## config.mk

```make
export PLATFORM = asap7
export DESIGN_NAME = machine_trap_control
export DESIGN_NICKNAME = d
export VERILOG_FILES = /design/src/rtl/rv32_pkg.sv /design/src/rtl/trap_priority_enc.sv /design/src/rtl/machine_trap_control.sv
export SDC_FILE = /design/constraint.sdc
export NUM_CORES = 1
export LEC_CHECK = 0
export ABC_AREA = 1
export BUFFER_PORTS_ARGS = -buffer_cell BUFx2_ASAP7_75t_R
export CAP_MARGIN = 15
export CORE_MARGIN = 1.2
export CORE_UTILIZATION = 45
export CORNER = TC
export CTS_BUF_LIST = BUFx8_ASAP7_75t_R
export DETAILED_ROUTE_END_ITERATION = 12
export GPL_ROUTABILITY_DRIVEN = 0
export PLACE_DENSITY = 0.79
export SYNTH_ARGS = -nofsm -noshare
export SYNTH_HDL_FRONTEND = slang
export SYNTH_SLANG_ARGS = --single-unit
```

## constraint.sdc

```tcl
# times in ps, capacitances in fF
create_clock -name clk_in -period 550 [get_ports clk_in]
set_input_delay 27.5 -clock clk_in [delete_from_list [all_inputs] [get_ports clk_in]]
set_output_delay 27.5 -clock clk_in [all_outputs]
set_load 1 [all_outputs]
```

## src/rtl/rv32_pkg.sv

```systemverilog
// Shared RV32I machine-mode trap definitions. These are the FSM state encodings,
// the PC source selects, the mcause codes and the system-instruction field values.
package rv32_pkg;

  typedef enum logic [1:0] {
    ST_RESET       = 2'b00,
    ST_OPERATING   = 2'b01,
    ST_TRAP_TAKEN  = 2'b10,
    ST_TRAP_RETURN = 2'b11
  } trap_state_t;

  localparam logic [1:0] PC_SRC_BOOT = 2'b00;
  localparam logic [1:0] PC_SRC_MEPC = 2'b01;
  localparam logic [1:0] PC_SRC_TRAP = 2'b10;
  localparam logic [1:0] PC_SRC_NEXT = 2'b11;

  localparam logic [3:0] CAUSE_INSTR_MISALIGNED = 4'd0;
  localparam logic [3:0] CAUSE_ILLEGAL_INSTR    = 4'd2;
  localparam logic [3:0] CAUSE_BREAKPOINT       = 4'd3;
  localparam logic [3:0] CAUSE_LOAD_MISALIGNED  = 4'd4;
  localparam logic [3:0] CAUSE_STORE_MISALIGNED = 4'd6;
  localparam logic [3:0] CAUSE_ECALL_M          = 4'd11;
  localparam logic [3:0] CAUSE_M_SW_IRQ         = 4'd3;
  localparam logic [3:0] CAUSE_M_TIMER_IRQ      = 4'd7;
  localparam logic [3:0] CAUSE_M_EXT_IRQ        = 4'd11;

  localparam logic [4:0] OPC_SYSTEM    = 5'b11100;
  localparam logic [2:0] FUNCT3_PRIV   = 3'b000;
  localparam logic [6:0] FUNCT7_ECALL  = 7'b0000000;
  localparam logic [4:0] RS2_ECALL     = 5'b00000;
  localparam logic [6:0] FUNCT7_EBREAK = 7'b0000000;
  localparam logic [4:0] RS2_EBREAK    = 5'b00001;
  localparam logic [6:0] FUNCT7_MRET   = 7'b0011000;
  localparam logic [4:0] RS2_MRET      = 5'b00010;

endpackage

```

## src/rtl/trap_priority_enc.sv

```systemverilog
// Combinational trap priority encoder. It selects the winning exception or qualified
// interrupt and reports it as {valid, i_or_e, cause}.
module trap_priority_enc
  import rv32_pkg::*;
(
  input  logic       illegal_instr,
  input  logic       misaligned_instr,
  input  logic       ecall,
  input  logic       ebreak,
  input  logic       misaligned_load,
  input  logic       misaligned_store,
  input  logic       ext_irq,
  input  logic       sw_irq,
  input  logic       timer_irq,
  output logic       valid,
  output logic       i_or_e,
  output logic [3:0] cause
);

  // Exceptions are checked before interrupts.
  always_comb begin
    valid  = 1'b1;
    i_or_e = 1'b0;
    cause  = 4'd0;
    if (illegal_instr) begin
      cause = CAUSE_ILLEGAL_INSTR;
    end else if (misaligned_instr) begin
      cause = CAUSE_INSTR_MISALIGNED;
    end else if (ecall) begin
      cause = CAUSE_ECALL_M;
    end else if (ebreak) begin
      cause = CAUSE_BREAKPOINT;
    end else if (misaligned_load) begin
      cause = CAUSE_LOAD_MISALIGNED;
    end else if (misaligned_store) begin
      cause = CAUSE_STORE_MISALIGNED;
    end else if (ext_irq) begin
      i_or_e = 1'b1;
      cause  = CAUSE_M_EXT_IRQ;
    end else if (sw_irq) begin
      i_or_e = 1'b1;
      cause  = CAUSE_M_SW_IRQ;
    end else if (timer_irq) begin
      i_or_e = 1'b1;
      cause  = CAUSE_M_TIMER_IRQ;
    end else begin
      valid = 1'b0;
    end
  end

endmodule

```

## src/rtl/machine_trap_control.sv

```systemverilog
// Machine-mode trap sequencer. It decides trap entry and mret return, selects the PC
// source and strobes the CSR file.
module machine_trap_control
  import rv32_pkg::*;
#(
  parameter int unsigned RESET_CYCLES = 1
) (
  input  logic       clk_in,
  input  logic       rst_in,
  input  logic       illegal_instr_in,
  input  logic       misaligned_load_in,
  input  logic       misaligned_store_in,
  input  logic       misaligned_instr_in,
  input  logic [4:0] opcode_6_to_2_in,
  input  logic [2:0] funct3_in,
  input  logic [6:0] funct7_in,
  input  logic [4:0] rs1_addr_in,
  input  logic [4:0] rs2_addr_in,
  input  logic [4:0] rd_addr_in,
  input  logic       mie_in,
  input  logic       meie_in,
  input  logic       mtie_in,
  input  logic       msie_in,
  input  logic       meip_in,
  input  logic       mtip_in,
  input  logic       msip_in,
  output logic [1:0] pc_src_out,
  output logic       flush_out,
  output logic       trap_taken_out,
  output logic       instret_inc_out,
  output logic       set_cause_out,
  output logic       set_epc_out,
  output logic       i_or_e_out,
  output logic [3:0] cause_out,
  output logic       mie_clear_out,
  output logic       mie_set_out
);

  localparam logic [3:0] RESET_LAST = 4'(RESET_CYCLES - 1);

  trap_state_t state_r;
  trap_state_t state_next_s;
  logic [3:0]  rst_cnt_r;
  logic        i_or_e_r;
  logic [3:0]  cause_r;

  logic        sys_s;
  logic        ecall_s;
  logic        ebreak_s;
  logic        mret_s;
  logic        win_valid_s;
  logic        win_i_or_e_s;
  logic [3:0]  win_cause_s;
  logic        in_operating_s;

  assign sys_s    = (opcode_6_to_2_in == OPC_SYSTEM) && (funct3_in == FUNCT3_PRIV) &&
                    (rs1_addr_in == 5'd0) && (rd_addr_in == 5'd0);
  assign ecall_s  = sys_s && (funct7_in == FUNCT7_ECALL)  && (rs2_addr_in == RS2_ECALL);
  assign ebreak_s = sys_s && (funct7_in == FUNCT7_EBREAK) && (rs2_addr_in == RS2_EBREAK);
  assign mret_s   = sys_s && (funct7_in == FUNCT7_MRET)   && (rs2_addr_in == RS2_MRET);

  trap_priority_enc u_prio (
    .illegal_instr    (illegal_instr_in),
    .misaligned_instr (misaligned_instr_in),
    .ecall            (ecall_s),
    .ebreak           (ebreak_s),
    .misaligned_load  (misaligned_load_in),
    .misaligned_store (misaligned_store_in),
    .ext_irq          (mie_in & meie_in & meip_in),
    .sw_irq           (mie_in & msie_in & msip_in),
    .timer_irq        (mie_in & mtie_in & mtip_in),
    .valid            (win_valid_s),
    .i_or_e           (win_i_or_e_s),
    .cause            (win_cause_s)
  );

  assign in_operating_s  = (state_r == ST_OPERATING);
  assign trap_taken_out  = in_operating_s & win_valid_s;
  assign instret_inc_out = in_operating_s & ~win_valid_s & ~mret_s;
  assign i_or_e_out      = i_or_e_r;
  assign cause_out       = cause_r;

  // State register and reset-hold counter.
  always_ff @(posedge clk_in) begin
    if (rst_in) begin
      state_r   <= ST_RESET;
      rst_cnt_r <= 4'd0;
    end else begin
      state_r <= state_next_s;
      if (state_r == ST_RESET && rst_cnt_r != RESET_LAST) begin
        rst_cnt_r <= rst_cnt_r + 4'd1;
      end else begin
        rst_cnt_r <= 4'd0;
      end
    end
  end

  // Cause register latches only on trap entry.
  always_ff @(posedge clk_in) begin
    if (rst_in) begin
      i_or_e_r <= 1'b0;
      cause_r  <= 4'd0;
    end else if (trap_taken_out) begin
      i_or_e_r <= win_i_or_e_s;
      cause_r  <= win_cause_s;
    end else begin
      i_or_e_r <= i_or_e_r;
      cause_r  <= cause_r;
    end
  end

  // Next-state logic; a trap outranks mret in OPERATING.
  always_comb begin
    state_next_s = state_r;
    case (state_r)
      ST_RESET: begin
        if (rst_cnt_r == RESET_LAST) begin
          state_next_s = ST_OPERATING;
        end else begin
          state_next_s = ST_RESET;
        end
      end
      ST_OPERATING: begin
        if (trap_taken_out) begin
          state_next_s = ST_TRAP_TAKEN;
        end else if (mret_s) begin
          state_next_s = ST_TRAP_RETURN;
        end else begin
          state_next_s = ST_OPERATING;
        end
      end
      ST_TRAP_TAKEN:  state_next_s = ST_OPERATING;
      ST_TRAP_RETURN: state_next_s = ST_OPERATING;
      default:        state_next_s = ST_RESET;
    endcase
  end

  // Moore output decode.
  always_comb begin
    pc_src_out    = PC_SRC_BOOT;
    flush_out     = 1'b1;
    set_cause_out = 1'b0;
    set_epc_out   = 1'b0;
    mie_clear_out = 1'b0;
    mie_set_out   = 1'b0;
    case (state_r)
      ST_RESET: begin
        pc_src_out = PC_SRC_BOOT;
        flush_out  = 1'b1;
      end
      ST_OPERATING: begin
        pc_src_out = PC_SRC_NEXT;
        flush_out  = 1'b0;
      end
      ST_TRAP_TAKEN: begin
        pc_src_out    = PC_SRC_TRAP;
        flush_out     = 1'b1;
        set_cause_out = 1'b1;
        set_epc_out   = 1'b1;
        mie_clear_out = 1'b1;
      end
      ST_TRAP_RETURN: begin
        pc_src_out  = PC_SRC_MEPC;
        flush_out   = 1'b1;
        mie_set_out = 1'b1;
      end
      default: begin
        pc_src_out = PC_SRC_BOOT;
        flush_out  = 1'b1;
      end
    endcase
  end

endmodule

```

## asap7_excerpts/config.mk

```make
# Some lines of asap7/config.mk
# The design's config.mk overrides what is set with ?=.
export DONT_USE_CELLS          = *x1p*_ASAP7* *xp*_ASAP7*
export DONT_USE_CELLS          += SDF* ICG*
export PLACE_DENSITY ?= 0.60
export MIN_ROUTING_LAYER       ?= M2
export MIN_CLK_ROUTING_LAYER   ?= M4
export MAX_ROUTING_LAYER       ?= M7
```

## asap7_excerpts/tech.lef

```lef
# Some lines of asap7/lef/asap7_tech_1x_201209.lef
LAYER M1
  TYPE ROUTING ;
  DIRECTION VERTICAL ;
  PITCH 0.036 ;
  WIDTH 0.018 ;
END M1
LAYER M2
  TYPE ROUTING ;
  DIRECTION HORIZONTAL ;
  WIDTH 0.018 ;
  PITCH 0.045 0.036 ;
END M2
LAYER M3
  TYPE ROUTING ;
  DIRECTION VERTICAL ;
  PITCH 0.036 ;
  WIDTH 0.018 ;
END M3
LAYER M4
  TYPE ROUTING ;
  DIRECTION HORIZONTAL ;
  PITCH 0.048 ;
  WIDTH 0.024 ;
END M4
LAYER M5
  TYPE ROUTING ;
  DIRECTION VERTICAL ;
  PITCH 0.048 ;
  WIDTH 0.024 ;
END M5
LAYER M6
  TYPE ROUTING ;
  DIRECTION HORIZONTAL ;
  PITCH 0.064 ;
  WIDTH 0.032 ;
END M6
LAYER M7
  TYPE ROUTING ;
  DIRECTION VERTICAL ;
  PITCH 0.064 ;
  WIDTH 0.032 ;
  TYPE ROUTING ;
  DIRECTION VERTICAL ;
END M7
# Some lines of asap7/lef/asap7sc7p5t_28_R_1x_220121a.lef
SITE asap7sc7p5t
  CLASS CORE ;
  SIZE 0.054 BY 0.270 ;
END asap7sc7p5t
```

## asap7_excerpts/setRC.tcl

```tcl
# Some lines of asap7/setRC.tcl
# Resistance in kohm and capacitance in fF, per um of wire. Final timing uses extracted values instead.
set_layer_rc -layer M2 -resistance 4.62311E-02 -capacitance 1.84542E-01
set_layer_rc -layer M3 -resistance 3.63251E-02 -capacitance 1.53955E-01
set_layer_rc -layer M4 -resistance 2.03083E-02 -capacitance 1.89434E-01
set_layer_rc -layer M5 -resistance 1.93005E-02 -capacitance 1.71593E-01
set_layer_rc -layer M6 -resistance 1.18619E-02 -capacitance 1.76146E-01
set_layer_rc -layer M7 -resistance 1.25311E-02 -capacitance 1.47030E-01
set_wire_rc -signal -resistance 3.23151E-02 -capacitance 1.73323E-01
set_wire_rc -clock -resistance 5.13971E-02 -capacitance 1.44549E-01
```

## asap7_excerpts/cells.lib

```liberty
/* Excerpt of the cell library that the flow read, with its values unchanged. Cells: for some kinds
   of gate, the type with the most total area after synthesis of run 1. Some cells of the worst
   setup path after synthesis of run 1 are included. Some of that path's arcs have their delay
   table, with only the index points near the path's slews and loads. Where several tables fit an
   arc's edges, the slowest sets its delay; tables that set no delay on this path are left out. All
   files have the units and conditions of the first. Everything else is left out. */
/* asap7/lib/NLDM/asap7sc7p5t_AO_RVT_TT_nldm_211120.lib.gz */
library (asap7sc7p5t_AO_RVT_TT_nldm_211120) {
  delay_model : table_lookup;
  capacitive_load_unit (1,ff);
  leakage_power_unit : "1pW";
  time_unit : "1ps";
  voltage_unit : "1V";
  nom_temperature : 25;
  nom_voltage : 0.7;
  operating_conditions (PVT_0P7V_25C) {
    process : 1;
    temperature : 25;
    voltage : 0.7;
  }
  lu_table_template (delay_template_7x7_x1) {
    variable_1 : input_net_transition;
    variable_2 : total_output_net_capacitance;
  }
  cell (AOI211x1_ASAP7_75t_R) {
    area : 0.17496;
    pin (Y) {
      direction : output;
      function : "(!A1 * !B * !C) + (!A2 * !B * !C)";
      timing () {
        related_pin : "B";
        timing_sense : negative_unate;
        timing_type : combinational;
        when : "(!A1 * A2 * !C)";
        cell_fall (delay_template_7x7_x1) {
          index_1 ("20, 40, 80");
          index_2 ("0.72, 1.44, 2.88, 5.76");
          values ( \
            "13.0573, 15.8496, 20.6216, 30.0194", \
            "17.505, 21.3009, 27.416, 37.2321", \
            "23.554, 28.6786, 37.16, 50.2277" \
          );
        }
      }
    }
    pin (A1) {
      direction : input;
      capacitance : 0.821352;
      rise_capacitance : 0.813361;
      fall_capacitance : 0.821352;
    }
    pin (A2) {
      direction : input;
      capacitance : 0.905058;
      rise_capacitance : 0.889274;
      fall_capacitance : 0.905058;
    }
    pin (B) {
      direction : input;
      capacitance : 0.880672;
      rise_capacitance : 0.866963;
      fall_capacitance : 0.880672;
    }
    pin (C) {
      direction : input;
      capacitance : 0.96419;
      rise_capacitance : 0.96419;
      fall_capacitance : 0.96351;
    }
  }
}
/* asap7/lib/NLDM/asap7sc7p5t_INVBUF_RVT_TT_nldm_220122.lib.gz */
library (asap7sc7p5t_INVBUF_RVT_TT_nldm_211120) {
  cell (INVx1_ASAP7_75t_R) {
    area : 0.04374;
    leakage_power () {
      value : 51.1588;
    }
    pin (Y) {
      direction : output;
      function : "!A";
    }
    pin (A) {
      direction : input;
      capacitance : 0.619928;
      rise_capacitance : 0.619928;
      fall_capacitance : 0.619647;
    }
  }
}
/* asap7/lib/NLDM/asap7sc7p5t_OA_RVT_TT_nldm_211120.lib.gz */
library (asap7sc7p5t_OA_RVT_TT_nldm_211120) {
  lu_table_template (delay_template_7x7_x1) {
    variable_1 : input_net_transition;
    variable_2 : total_output_net_capacitance;
  }
  cell (OAI21x1_ASAP7_75t_R) {
    area : 0.11664;
    leakage_power () {
      value : 140.085;
    }
    pin (Y) {
      direction : output;
      function : "(!A1 * !A2) + (!B)";
      timing () {
        related_pin : "A2";
        timing_sense : negative_unate;
        timing_type : combinational;
        cell_rise (delay_template_7x7_x1) {
          index_1 ("10, 20, 40");
          index_2 ("5.76, 11.52, 23.04");
          values ( \
            "31.3675, 53.6559, 98.1501", \
            "34.0502, 56.3046, 100.952", \
            "39.3948, 61.8334, 106.403" \
          );
        }
      }
    }
    pin (A1) {
      direction : input;
      capacitance : 1.1124;
      rise_capacitance : 1.1124;
      fall_capacitance : 1.09705;
    }
    pin (A2) {
      direction : input;
      capacitance : 0.952497;
      rise_capacitance : 0.952497;
      fall_capacitance : 0.952422;
    }
    pin (B) {
      direction : input;
      capacitance : 1.25069;
      rise_capacitance : 1.24855;
      fall_capacitance : 1.25069;
    }
  }
}
/* asap7/lib/NLDM/asap7sc7p5t_SEQ_RVT_TT_nldm_220123.lib */
library (asap7sc7p5t_SEQ_RVT_TT_nldm_220123) {
  cell (DFFHQNx1_ASAP7_75t_R) {
    area : 0.2916;
    leakage_power () {
      value : 229.737;
    }
    pin (QN) {
      direction : output;
      function : "IQN";
    }
    pin (CLK) {
      direction : input;
      capacitance : 0.474736;
      rise_capacitance : 0.474467;
      fall_capacitance : 0.474736;
    }
    pin (D) {
      direction : input;
      capacitance : 0.558822;
      rise_capacitance : 0.558822;
      fall_capacitance : 0.555706;
    }
    ff (IQN,IQNN) {
      clocked_on : "CLK";
      next_state : "!D";
    }
  }
}
/* asap7/lib/NLDM/asap7sc7p5t_SIMPLE_RVT_TT_nldm_211120.lib.gz */
library (asap7sc7p5t_SIMPLE_RVT_TT_nldm_211120) {
  lu_table_template (delay_template_7x7_x1) {
    variable_1 : input_net_transition;
    variable_2 : total_output_net_capacitance;
  }
  cell (AND2x2_ASAP7_75t_R) {
    area : 0.08748;
    pin (Y) {
      direction : output;
      function : "(A * B)";
      timing () {
        related_pin : "A";
        timing_sense : positive_unate;
        timing_type : combinational;
        cell_fall (delay_template_7x7_x1) {
          index_1 ("5, 10, 20");
          index_2 ("1.44, 2.88");
          values ( \
            "19.9919, 23.1239", \
            "21.725, 24.9537", \
            "25.4196, 28.5315" \
          );
        }
      }
    }
    pin (A) {
      direction : input;
      capacitance : 0.483326;
      rise_capacitance : 0.483326;
      fall_capacitance : 0.470103;
    }
    pin (B) {
      direction : input;
      capacitance : 0.526322;
      rise_capacitance : 0.526025;
      fall_capacitance : 0.526322;
    }
  }
  cell (NAND2x1_ASAP7_75t_R) {
    area : 0.08748;
    leakage_power () {
      value : 91.2355;
    }
    pin (Y) {
      direction : output;
      function : "(!A) + (!B)";
    }
    pin (A) {
      direction : input;
      capacitance : 0.990183;
      rise_capacitance : 0.990183;
      fall_capacitance : 0.953971;
    }
    pin (B) {
      direction : input;
      capacitance : 0.990331;
      rise_capacitance : 0.988843;
      fall_capacitance : 0.990331;
    }
  }
  cell (NAND3x1_ASAP7_75t_R) {
    area : 0.16038;
    pin (Y) {
      direction : output;
      function : "(!A) + (!B) + (!C)";
      timing () {
        related_pin : "C";
        timing_sense : negative_unate;
        timing_type : combinational;
        cell_rise (delay_template_7x7_x1) {
          index_1 ("5, 10");
          index_2 ("2.88, 5.76");
          values ( \
            "23.2327, 34.827", \
            "24.9986, 36.5961" \
          );
        }
      }
    }
    pin (A) {
      direction : input;
      capacitance : 1.29358;
      rise_capacitance : 1.29249;
      fall_capacitance : 1.29358;
    }
    pin (B) {
      direction : input;
      capacitance : 1.26033;
      rise_capacitance : 1.26033;
      fall_capacitance : 1.20717;
    }
    pin (C) {
      direction : input;
      capacitance : 1.208;
      rise_capacitance : 1.208;
      fall_capacitance : 1.14982;
    }
  }
  cell (NOR2x1_ASAP7_75t_R) {
    area : 0.08748;
    leakage_power () {
      value : 82.0628;
    }
    pin (Y) {
      direction : output;
      function : "(!A * !B)";
    }
    pin (A) {
      direction : input;
      capacitance : 1.00136;
      rise_capacitance : 0.963743;
      fall_capacitance : 1.00136;
    }
    pin (B) {
      direction : input;
      capacitance : 1.01718;
      rise_capacitance : 1.01718;
      fall_capacitance : 1.01471;
    }
  }
  cell (NOR2x2_ASAP7_75t_R) {
    area : 0.1458;
    pin (Y) {
      direction : output;
      function : "(!A * !B)";
      timing () {
        related_pin : "B";
        timing_sense : negative_unate;
        timing_type : combinational;
        cell_rise (delay_template_7x7_x1) {
          index_1 ("10, 20, 40");
          index_2 ("1.44, 2.88, 5.76");
          values ( \
            "9.89096, 12.8734, 18.6496", \
            "12.4282, 16.01, 21.7877", \
            "15.8227, 20.4957, 27.949" \
          );
        }
      }
    }
    pin (A) {
      direction : input;
      capacitance : 1.93079;
      rise_capacitance : 1.86264;
      fall_capacitance : 1.93079;
    }
    pin (B) {
      direction : input;
      capacitance : 2.05083;
      rise_capacitance : 2.05083;
      fall_capacitance : 2.04352;
    }
  }
}
```

* Cells and area after synthesis of run 1, for the excerpt's cell types
** Cells by type
- DFFHQNx1 :: number 11, area 3.208 um2
- NOR2x1 :: number 26, area 2.274 um2
- NAND2x1 :: number 18, area 1.575 um2
- INVx1 :: number 23, area 1.006 um2
- OAI21x1 :: number 7, area 0.816 um2
- NAND3x1 :: number 4, area 0.642 um2
- AND2x2 :: number 7, area 0.612 um2
- AOI211x1 :: number 1, area 0.175 um2
- NOR2x2 :: number 1, area 0.146 um2
- other types (16) :: number 32, area 3.455 um2
- total :: number 130, area 13.909 um2

* Slew, load and delay along the worst setup path after synthesis of run 1
Ideal clock, no wire load.
** Start of the path
- Path type :: in2reg
- Input arrival :: 27.5 ps
** Arcs
- AND2x2 :: arc A -> Y, edges fall -> fall, input transition 0.0 ps, output load 0.47 fF, cell delay 16.2 ps, arrival at the output 43.7 ps
- AND2x2 :: arc A -> Y, edges fall -> fall, input transition 6.9 ps, output load 1.15 fF, cell delay 20.0 ps, arrival at the output 63.7 ps
- NAND3x1 :: arc C -> Y, edges fall -> rise, input transition 9.1 ps, output load 3.00 fF, cell delay 25.1 ps, arrival at the output 88.9 ps
- AOI211x1 :: arc B -> Y, edges rise -> fall, input transition 39.0 ps, output load 1.97 fF, cell delay 23.2 ps, arrival at the output 112.1 ps
- OAI21x1 :: arc A2 -> Y, edges fall -> rise, input transition 37.1 ps, output load 9.62 fF, cell delay 53.6 ps, arrival at the output 165.7 ps
- NOR3x1 :: arc B -> Y, edges rise -> fall, input transition 90.2 ps, output load 2.04 fF, cell delay 37.1 ps, arrival at the output 202.8 ps
- NOR2x2 :: arc B -> Y, edges fall -> rise, input transition 37.7 ps, output load 0.56 fF, cell delay 12.6 ps, arrival at the output 215.5 ps
** At the end point
- Arrival :: 215.5 ps
- Required time :: 529.2 ps
- Setup slack :: 313.7 ps

==> results.cfg, run 1 <==
[outcome]
outcome = complete, no violations

[synth]
syn-instance-count = 130
synth.avg_cell_area_sq_um = 0.107
yosys.area_share.simple_pct = 52.3
synth_top_area_cell = DFFHQNx1
synth_commonest_cells = NOR2x1 (26), INVx1 (23), NAND2x1 (18)
synth_area_leaders = DFFHQNx1 (23%), NOR2x1 (16%), NAND2x1 (11%)
synth-warning-count = 1
synth_nets = 173
ys_ff_latch = 11
netlist_area_sq_um = 13.9
synth_compound_area_share_pct = 13.4
yosysMostFrequentCell = NOR2x1
yosysSeqAreaShare_pct = 23.1
netlist.area_leader.share_pct = 23.1
synth_comb_area_leader = simple AND/OR/NAND/NOR gates
yosys_most_used_dff = DFFHQNx1
synth_fa_ha_area_share_pct = 0
synth_cell_types = 25
synthXorXnorAreaFrac_pct = 1.15
async_reset_ff_share_pct = 0

[clock_tree]
cts_tree = done
cts.path.max_buffers = 2
cts_resized = 0
clock_latency_ps = 42
postCtsHoldBufs = 1
cts_root_buf = BUFx8
cts_setup_buffers = 0
cts_buffers = 3
htreeDepth = 1
cts.sinks = 11
clk_pin_slew_worst_paths_ps = 11

[die]
dieArea_sq_um = 63.3
fp-row-count = 20
core-area_sq_um = 29.7
die_w_microns = 7.96
start_util_pct = 46.8
fp.dieH_microns = 7.96
io_pins = 57

[min_path]
min_to = cause_out[2]
holdPathStages = 3
hp-class = in2reg
hold_start = rst_in

[layout]
fillers = 172
post-route-cell-area_sq_um = 19.6
antenna_cells = 0
instances_no_fill = 228
nNetsFinal = 232
syn_to_final_growth_pct = 40.8
drive_gt1_share_pct = 42.0

[detailed_routing]
wl_m2_microns = 83
drt_drc_violations_left = 0
drtPass1Iterations = 2
vias_per_cell = 5.14
wl_per_cell_microns = 1.26
drt_wl_total_microns = 288
wl_m3_microns = 139
vias = 1171
ant_nets = 0
m4_length_microns = 24
drt_iter0_drc = 21

[critical_path]
path_common_cell = BUFx2
arrival_ps = 241
r2r_setup_slack_ps = 335
cp_cell_sequence = BUFx2 -> NAND3x1 -> AND3x2 -> AND3x4 -> INVx3 -> OAI21x1 -> INVx5 -> BUFx2
cpLargestDelayFamily = simple AND/OR/NAND/NOR gates
end_kind = output pin
critPathMaxFanout = 8
path_buf_inv = 4
slowest_delay_ps = 47
slowest_stage = OAI21x1
rr_worst_depth = 6
r2r_start = state_r[1]
startpoint_type = primary input
r2r_end = cause_out[1]
required_ps = 523
criticalPathCategory = in2out

[grt]
grt_use_total_pct = 5.90
grt_pass1_wl_microns = 471
grt.overflow.total = 0
grt_max_degree = 10
grt_pass1_vias = 1299

[timing]
slew_viol_final = 0
hold_ws_ps = 14.7
grt_setup_unrepaired = no
fmax_mhz = 3720
period_share_pct = 48.9
finClkSkew_ps = 0.839
period_needed_ps = 269
setup_violations = 0
relSlewSlack_pct = 68.5
hold_viol = 0
tns_ps = 0
worstMarginPinSlew_ps = 101

[pwr]
p_int_uw = 54.9
pwr-share-seq_pct = 35.2
p_leak_uw = 0.0158
share_comb_of_total_power_pct = 28.7
p_sw_share_pct = 26.6
peakVddDrop_mv = 2.21
finalPower_uw = 74.8
powerDensity_nw_per_um2 = 3820
power.share.clock_pct = 36.1
power_switching_uw = 19.9

[placed_design]
dpl.cell_count = 223
dpl_cell_area_sq_um = 18.9
port_buffers = 56
dp_hpwl_microns = 266

[job]
maxCapViolCount = 0
-- cells by family after synthesis --
| family | count (synthesis) |
|---|---|
| and+or+nand+nor | 74 |
| buffers and inverters | 28 |
| AOI/OAI and AO/OA | 16 |
| DFF | 11 |
| xor gates and xnor gates | 1 |
-- cell type report --
type / count / area [sq um] / share of cell area [%]
well taps: 40 / 1.17 / 5.96
clock buffers: 3 / 0.525 / 2.68
multi-input cells: 91 / 9.30 / 47.5
flip-flops and latches: 11 / 3.21 / 16.4
repair buffers: 57 / 4.16 / 21.2
clock inverters: 1 / 0.0437 / 0.223
inverters: 25 / 1.18 / 6.03
-- cells in the final DEF, fill, tap and decap left out --
cell type,n
BUFx8,3
AO21x1,2
INVx3,1
OAI21x1,7
NOR2x1,26
BUFx2,57
AND3x4,1
AND3x2,1
NAND2x1,18
AND4x1,1
AOI211x1,1
AND3x1,8
NOR2x2,1
OA211x2,2
NAND3x1,4
DFFHQNx1,11
AND5x1,1
NOR3x1,1
INVx5,1
XOR2x2,1
OR3x1,1
NAND3x2,1
INVx1,24
AND2x2,7
OR2x2,3
AOI21x1,4
-- per-stage QoR --
stage / setup WS [ps] / util, %
6_report: 281 / 65.8
3_5_place_dp: 282 / 63.7
5_1_grt: 274 / 65.8
3_3_place_gp: 286 / 63.7
2_1_floorplan: 314 / -
4_1_cts: 281 / 65.8
-- worst max-delay path by stage --
stage | from | endpoint | slack [ps] | cells after the start
detailed placement | mie_in | trap_taken_out | 282 | 8
global route | mie_in | trap_taken_out | 274 | 8
finish | mie_in | trap_taken_out | 281 | 8
CTS | mie_in | trap_taken_out | 281 | 8
global placement | mie_in | trap_taken_out | 286 | 8
floorplan | opcode_6_to_2_in[2] | cause_out[1] | 314 | 7
-- worst register-to-register path, delay by kind of cell, from the launching register on --
kind / cells / stage delay, ps
flip-flops: 1 / 67
AND/OR/NAND/NOR: 2 / 34
buffers and inverters: 2 / 42
AO/OA/AOI/OAI: 2 / 61
-- power by group through the flow --
stage | Combinational [uW] | Clock, uW | Sequential (uW)
floorplan | 12.3 | 0 | 26.8
global route | 22.8 | 28.4 | 26.3
detailed placement | 21.5 | 0 | 26.9
finish | 21.5 | 27.1 | 26.3
CTS | 21.7 | 27.5 | 26.3
global placement | 21.2 | 0 | 26.9
-- routing by layer --
layer | track usage, % | up-vias | part of all wire (%)
M1 | - | 517 | -
M2 | 9.01 | 555 | 29
M3 | 12.7 | 60 | 48
M4 | 2.44 | 39 | 8.3
M5 | 4.80 | 0 | 14
M6 | 0 | 0 | 0
M7 | 0 | - | 0
-- state kept, by name, summed over array words and instances (netlist names) --
signal / count
rst_cnt_r: 4
state_r: 2
cause_out: 4
i_or_e_out: 1
(Power assumes the default switching activity.)
==> run 2: changes to the inputs <==
clock period = 270 ps   (was 550 ps; I/O delays follow)
==> run 2 against run 1 <==
Clock power rose by 100%; sequential power grew 100%; combinational power grew 110%; critical endpoint unchanged.
==> results.cfg, run 2 (same netlist as run 1, synthesis figures left out) <==
[timing]
grt_setup_unrepaired = no
finClkSkew_ps = 1.24
tns_ps = 0
slew_viol_final = 0
fmax_mhz = 3990
relSlewSlack_pct = 74.4
period_share_pct = 92.8
setup_slack_ps = 19.4
hold_viol = 0
setup_violations = 0
worstMarginPinSlew_ps = 82.0
period_needed_ps = 251

[pwr]
p_leak_uw = 0.0160
power.share.clock_pct = 36.0
power_switching_uw = 41.0
share_comb_of_total_power_pct = 29.1
powerDensity_nw_per_um2 = 7770
pwr-share-seq_pct = 35.0
peakVddDrop_mv = 4.11
p_sw_share_pct = 26.7
p_int_uw = 112

[placed_design]
port_buffers = 56
dp_hpwl_microns = 271
dpl.cell_count = 224
place_ws_ps = 36.7

[layout]
syn_to_final_growth_pct = 41.9
nNetsFinal = 234
antenna_cells = 0
drive_gt1_share_pct = 42.6
final_common_cell = BUFx2
instances_no_fill = 230
mostFrequentLayoutCells = BUFx2 (58), NOR2x1 (26), INVx1 (24)

[critical_path]
cpLargestDelayFamily = buffers and inverters
rr_worst_depth = 7
arrival_ps = 237
slowest_stage = DFFHQNx1
cp_cell_sequence = INVx1 -> NOR2x1 -> OAI21x1 -> BUFx3 -> INVx5 -> BUFx2
slowest_delay_ps = 67
critPathMaxFanout = 7
path_buf_inv = 4
cp.depth = 6
startpoint_type = register
end_kind = output pin
criticalPathCategory = reg2out
required_ps = 257

[detailed_routing]
drt_wl_total_microns = 287
drtPass1Iterations = 2
wl_m3_microns = 137
drt_drc_violations_left = 0
ant_nets = 0
wl_m2_microns = 82
drt_iter0_drc = 9
vias = 1224
wl_per_cell_microns = 1.25
m4_length_microns = 29
vias_per_cell = 5.32

[clock_tree]
cts.sinks = 11
cts_resized = 0
clk_pin_slew_worst_paths_ps = 12
clock_latency_ps = 43
cts_setup_buffers = 0
cts_root_buf = BUFx8
cts.path.max_buffers = 2
htreeDepth = 1
cts_tree = done
cts_buffers = 3

[grt]
grt_use_total_pct = 6.17
grt.overflow.total = 0
grt_pass1_vias = 1309
grt_pass1_wl_microns = 496
grt_max_degree = 10

[die]
dieArea_sq_um = 63.3
fp.dieH_microns = 7.96
start_util_pct = 46.8
fp-row-count = 20
io_pins = 57
die_w_microns = 7.96
core-area_sq_um = 29.7

[job]
maxCapViolCount = 0

[min_path]
holdPathStages = 3
hp-class = in2reg

[outcome]
outcome = complete, no violations
run 2: cell count changes in the layout (fill, tap and decap cells not counted), sizes merged:
cell  change
BUF       +2
run 2: routing by layer:
| metal | vias up | GRT usage [%] | part of all wire, % |
|---|---|---|---|
| M1 | 521 | - | - |
| M2 | 586 | 10.2 | 29 |
| M3 | 78 | 12.7 | 48 |
| M4 | 39 | 2.98 | 10 |
| M5 | 0 | 4.45 | 13 |
| M6 | 0 | 0 | 0 |
| M7 | - | 0 | 0 |
run 2: path summary, 6_finish.rpt:
kind,from,end,slack [ps]
max,state_r[1],trap_taken_out,19
min,illegal_instr_in,cause_out[1],1
max reg2reg,state_r[1],cause_out[1],57
min reg2reg,rst_cnt_r[0],rst_cnt_r[0],67
run 2: layout make-up:
| type | instances | area [sq um] |
|---|---|---|
| Fill cell | 179 | 10.0 |
| Multi-Input combinational cell | 91 | 9.30 |
| Timing Repair Buffer | 59 | 4.32 |
| Sequential cell | 11 | 3.21 |
| Inverter | 25 | 1.18 |
| Tap cell | 40 | 1.17 |
| Clock buffer | 3 | 0.525 |
| Clock inverter | 1 | 0.0437 |
run 2: repair_timing:
action / in CTS / in global routing
hold buffers: 2 / 0
endpoints found under the hold margin: 1 / 0
endpoints found under the setup margin: 0 / 0
run 2: power groups by stage:
stage	sequential [uW]	clock, uW	combinational [uW]
finish	53.6	55.2	44.7
global route	53.8	58.5	47.4
CTS	53.7	55.6	45.1
detailed placement	54.9	0	44.5
global placement	54.8	0	43.8
floorplan	54.6	0	25.0
run 2: metrics by stage:
stage               hold slack [ps]  util [%]  cell area (sq um)  total power (uW)
detailed placement             27.1      64.0               19.0              99.4
floorplan                      8.21         -               13.9              79.6
global route                   3.19      66.4               19.7               160
CTS                            1.77      66.4               19.7               154
global placement               27.0      64.0               19.0              98.6
finish                         1.08      66.4               19.7               153
run 2: worst min-delay path, stage by stage:
cell and delay [ps]:
BUFx2 17, NOR3x1 15, NOR2x2 10
==> run 3: changes to the inputs <==
==> constraint.sdc (replaced) <==
# times in ps, capacitances in fF
create_clock -name clk_in -period 270 [get_ports clk_in]
set_input_delay 67.5 -clock clk_in [delete_from_list [all_inputs] [get_ports clk_in]]
set_output_delay 67.5 -clock clk_in [all_outputs]
set_load 1 [all_outputs]
==> run 3 against run 2 <==
The flow now finishes with violations (negative setup slack); first-iteration DRC count fell by 67%; wire length rose by 24%; combinational power rose by 34%; via count rose by 3.7%; utilization rose by 13 points; sequential share of layout area fell by 2.6 points; critical path depth rose by 3.
==> results.cfg, run 3 (same netlist as run 1, synthesis figures left out) <==
[timing]
setup_slack_ps = -25.9
finClkSkew_ps = 1.13
period_needed_ps = 296
hold_viol = 0
worstMarginPinSlew_ps = 82.4
slew_viol_final = 0
relSlewSlack_pct = 74.3
grt_setup_unrepaired = yes
fmax_mhz = 3380
period_share_pct = 110
setup_violations = 2

[critical_path]
path_buf_inv = 3
criticalPathCategory = in2out
cpLargestDelayFamily = simple AND/OR/NAND/NOR gates
required_ps = 203
cp_cell_sequence = BUFx3 -> NAND3x2 -> AND3x4 -> AND3x4 -> INVx3 -> NOR2x1 -> OAI21x1 -> NOR2x1 -> BUFx3
critPathMaxFanout = 2
slowest_delay_ps = 30
startpoint_type = primary input
end_kind = output pin
slowest_stage = AND3x4
arrival_ps = 228

[outcome]
outcome = complete, but fails checks
violations = negative setup slack

[die]
fp-row-count = 20
fp.dieH_microns = 7.96
start_util_pct = 46.8
die_w_microns = 7.96
io_pins = 57
dieArea_sq_um = 63.3
core-area_sq_um = 29.7

[placed_design]
place_ws_ps = -42.2
dpl_cell_area_sq_um = 20.2
dp_hpwl_microns = 271
port_buffers = 56

[min_path]
hp-class = in2reg

[clock_tree]
cts_tree = done
clock_latency_ps = 42
postCtsHoldBufs = 0
clk_pin_slew_worst_paths_ps = 11
cts_buffers = 3
cts_root_buf = BUFx8
cts.sinks = 11
htreeDepth = 1
cts.path.max_buffers = 2

[detailed_routing]
drt_wl_total_microns = 357
drtPass1Iterations = 2
drt_drc_violations_left = 0
drt_iter0_drc = 3
ant_nets = 0
vias = 1269
vias_per_cell = 5.27
wl_per_cell_microns = 1.48

[layout]
nNetsFinal = 245
post-route-cell-area_sq_um = 23.6
antenna_cells = 0
mostFrequentLayoutCells = BUFx3 (30), BUFx2 (26), INVx1 (22)
syn_to_final_growth_pct = 69.5
final_common_cell = BUFx3
drive_gt1_share_pct = 53.7

[pwr]
peakVddDrop_mv = 7.59
powerDensity_nw_per_um2 = 7160
p_leak_uw = 0.0220

[grt]
grt_use_total_pct = 7.54
grt_max_degree = 10
grt_pass1_vias = 1389
grt_pass1_wl_microns = 595
grt.overflow.total = 0

[job]
maxCapViolCount = 0
run 3: cell types whose count changed in the layout (fill, tap and decap cells not counted), sizes merged:
cell | previous run | this run
BUF | 62 | 73
run 3: final cells by class:
class	instances	area [sq um]
Tap cell	40	1.17
Fill cell	129	6.17
Inverter	25	1.21
Clock inverter	1	0.0437
Timing Repair Buffer	70	6.79
Clock buffer	3	0.525
Sequential cell	11	3.21
Multi-Input combinational cell	91	10.6
run 3: worst reg2reg max path, delay by kind of cell (launching register included):
kind            cells  stage delay [ps]
flops               1               67
compound gates      1               27
simple gates        3               58
buf+inv             2               51
run 3: stage by stage:
stage / setup TNS (ps) / util (%) / hold WS [ps] / instances / total power (uW)
floorplan: -28.0 / - / 62.2 / 130 / 79.9
finish: -41.9 / 79.3 / 35.0 / 241 / 169
global placement: -186 / 67.9 / 65.6 / 234 / 102
detailed placement: -205 / 67.9 / 67.3 / 234 / 102
CTS: -38.9 / 78.5 / 35.4 / 240 / 168
global route: -57.6 / 79.3 / 35.2 / 241 / 174
run 3: final timing paths:
| kind | startpoint | to | slack, ps | cells after the start |
|---|---|---|---|---|
| min reg2reg | rst_cnt_r[0] | rst_cnt_r[0] | 67 | 1 |
| max reg2reg | state_r[1] | i_or_e_out | 55 | 6 |
| max | meie_in | instret_inc_out | -26 | 9 |
| min | rst_in | cause_out[2] | 35 | 2 |
run 3: power breakdown:
| group | switching (uW) | leakage [uW] | internal (uW) | total, uW |
|---|---|---|---|---|
| combinational | 26.9 | 0.0188 | 32.9 | 59.8 |
| clock | 17.1 | 0.000742 | 38.2 | 55.3 |
| sequential | 1.65 | 0.00245 | 52.0 | 53.7 |
run 3: what timing repair did:
| item | CTS | global route |
|---|---|---|
| pin swaps | 25 | 5 |
| gates resized for setup | 68 | 3 |
| endpoints found under the hold margin | 0 | 0 |
| setup endpoints to repair | 2 | 3 |
| cloned | 0 | 0 |
| setup buffers | 2 | 1 |
run 3: routing by layer:
metal  share of wire (%)  vias to the layer above  track usage (%)  wire, microns
M6                     0                        0                0              0
M4                   7.6                       39             2.71             27
M7                     0                        -                0              0
M5                    10                        0             4.31             36
M2                    27                      617             11.4             98
M1                     -                      541                -              -
M3                    54                       72             18.0            194
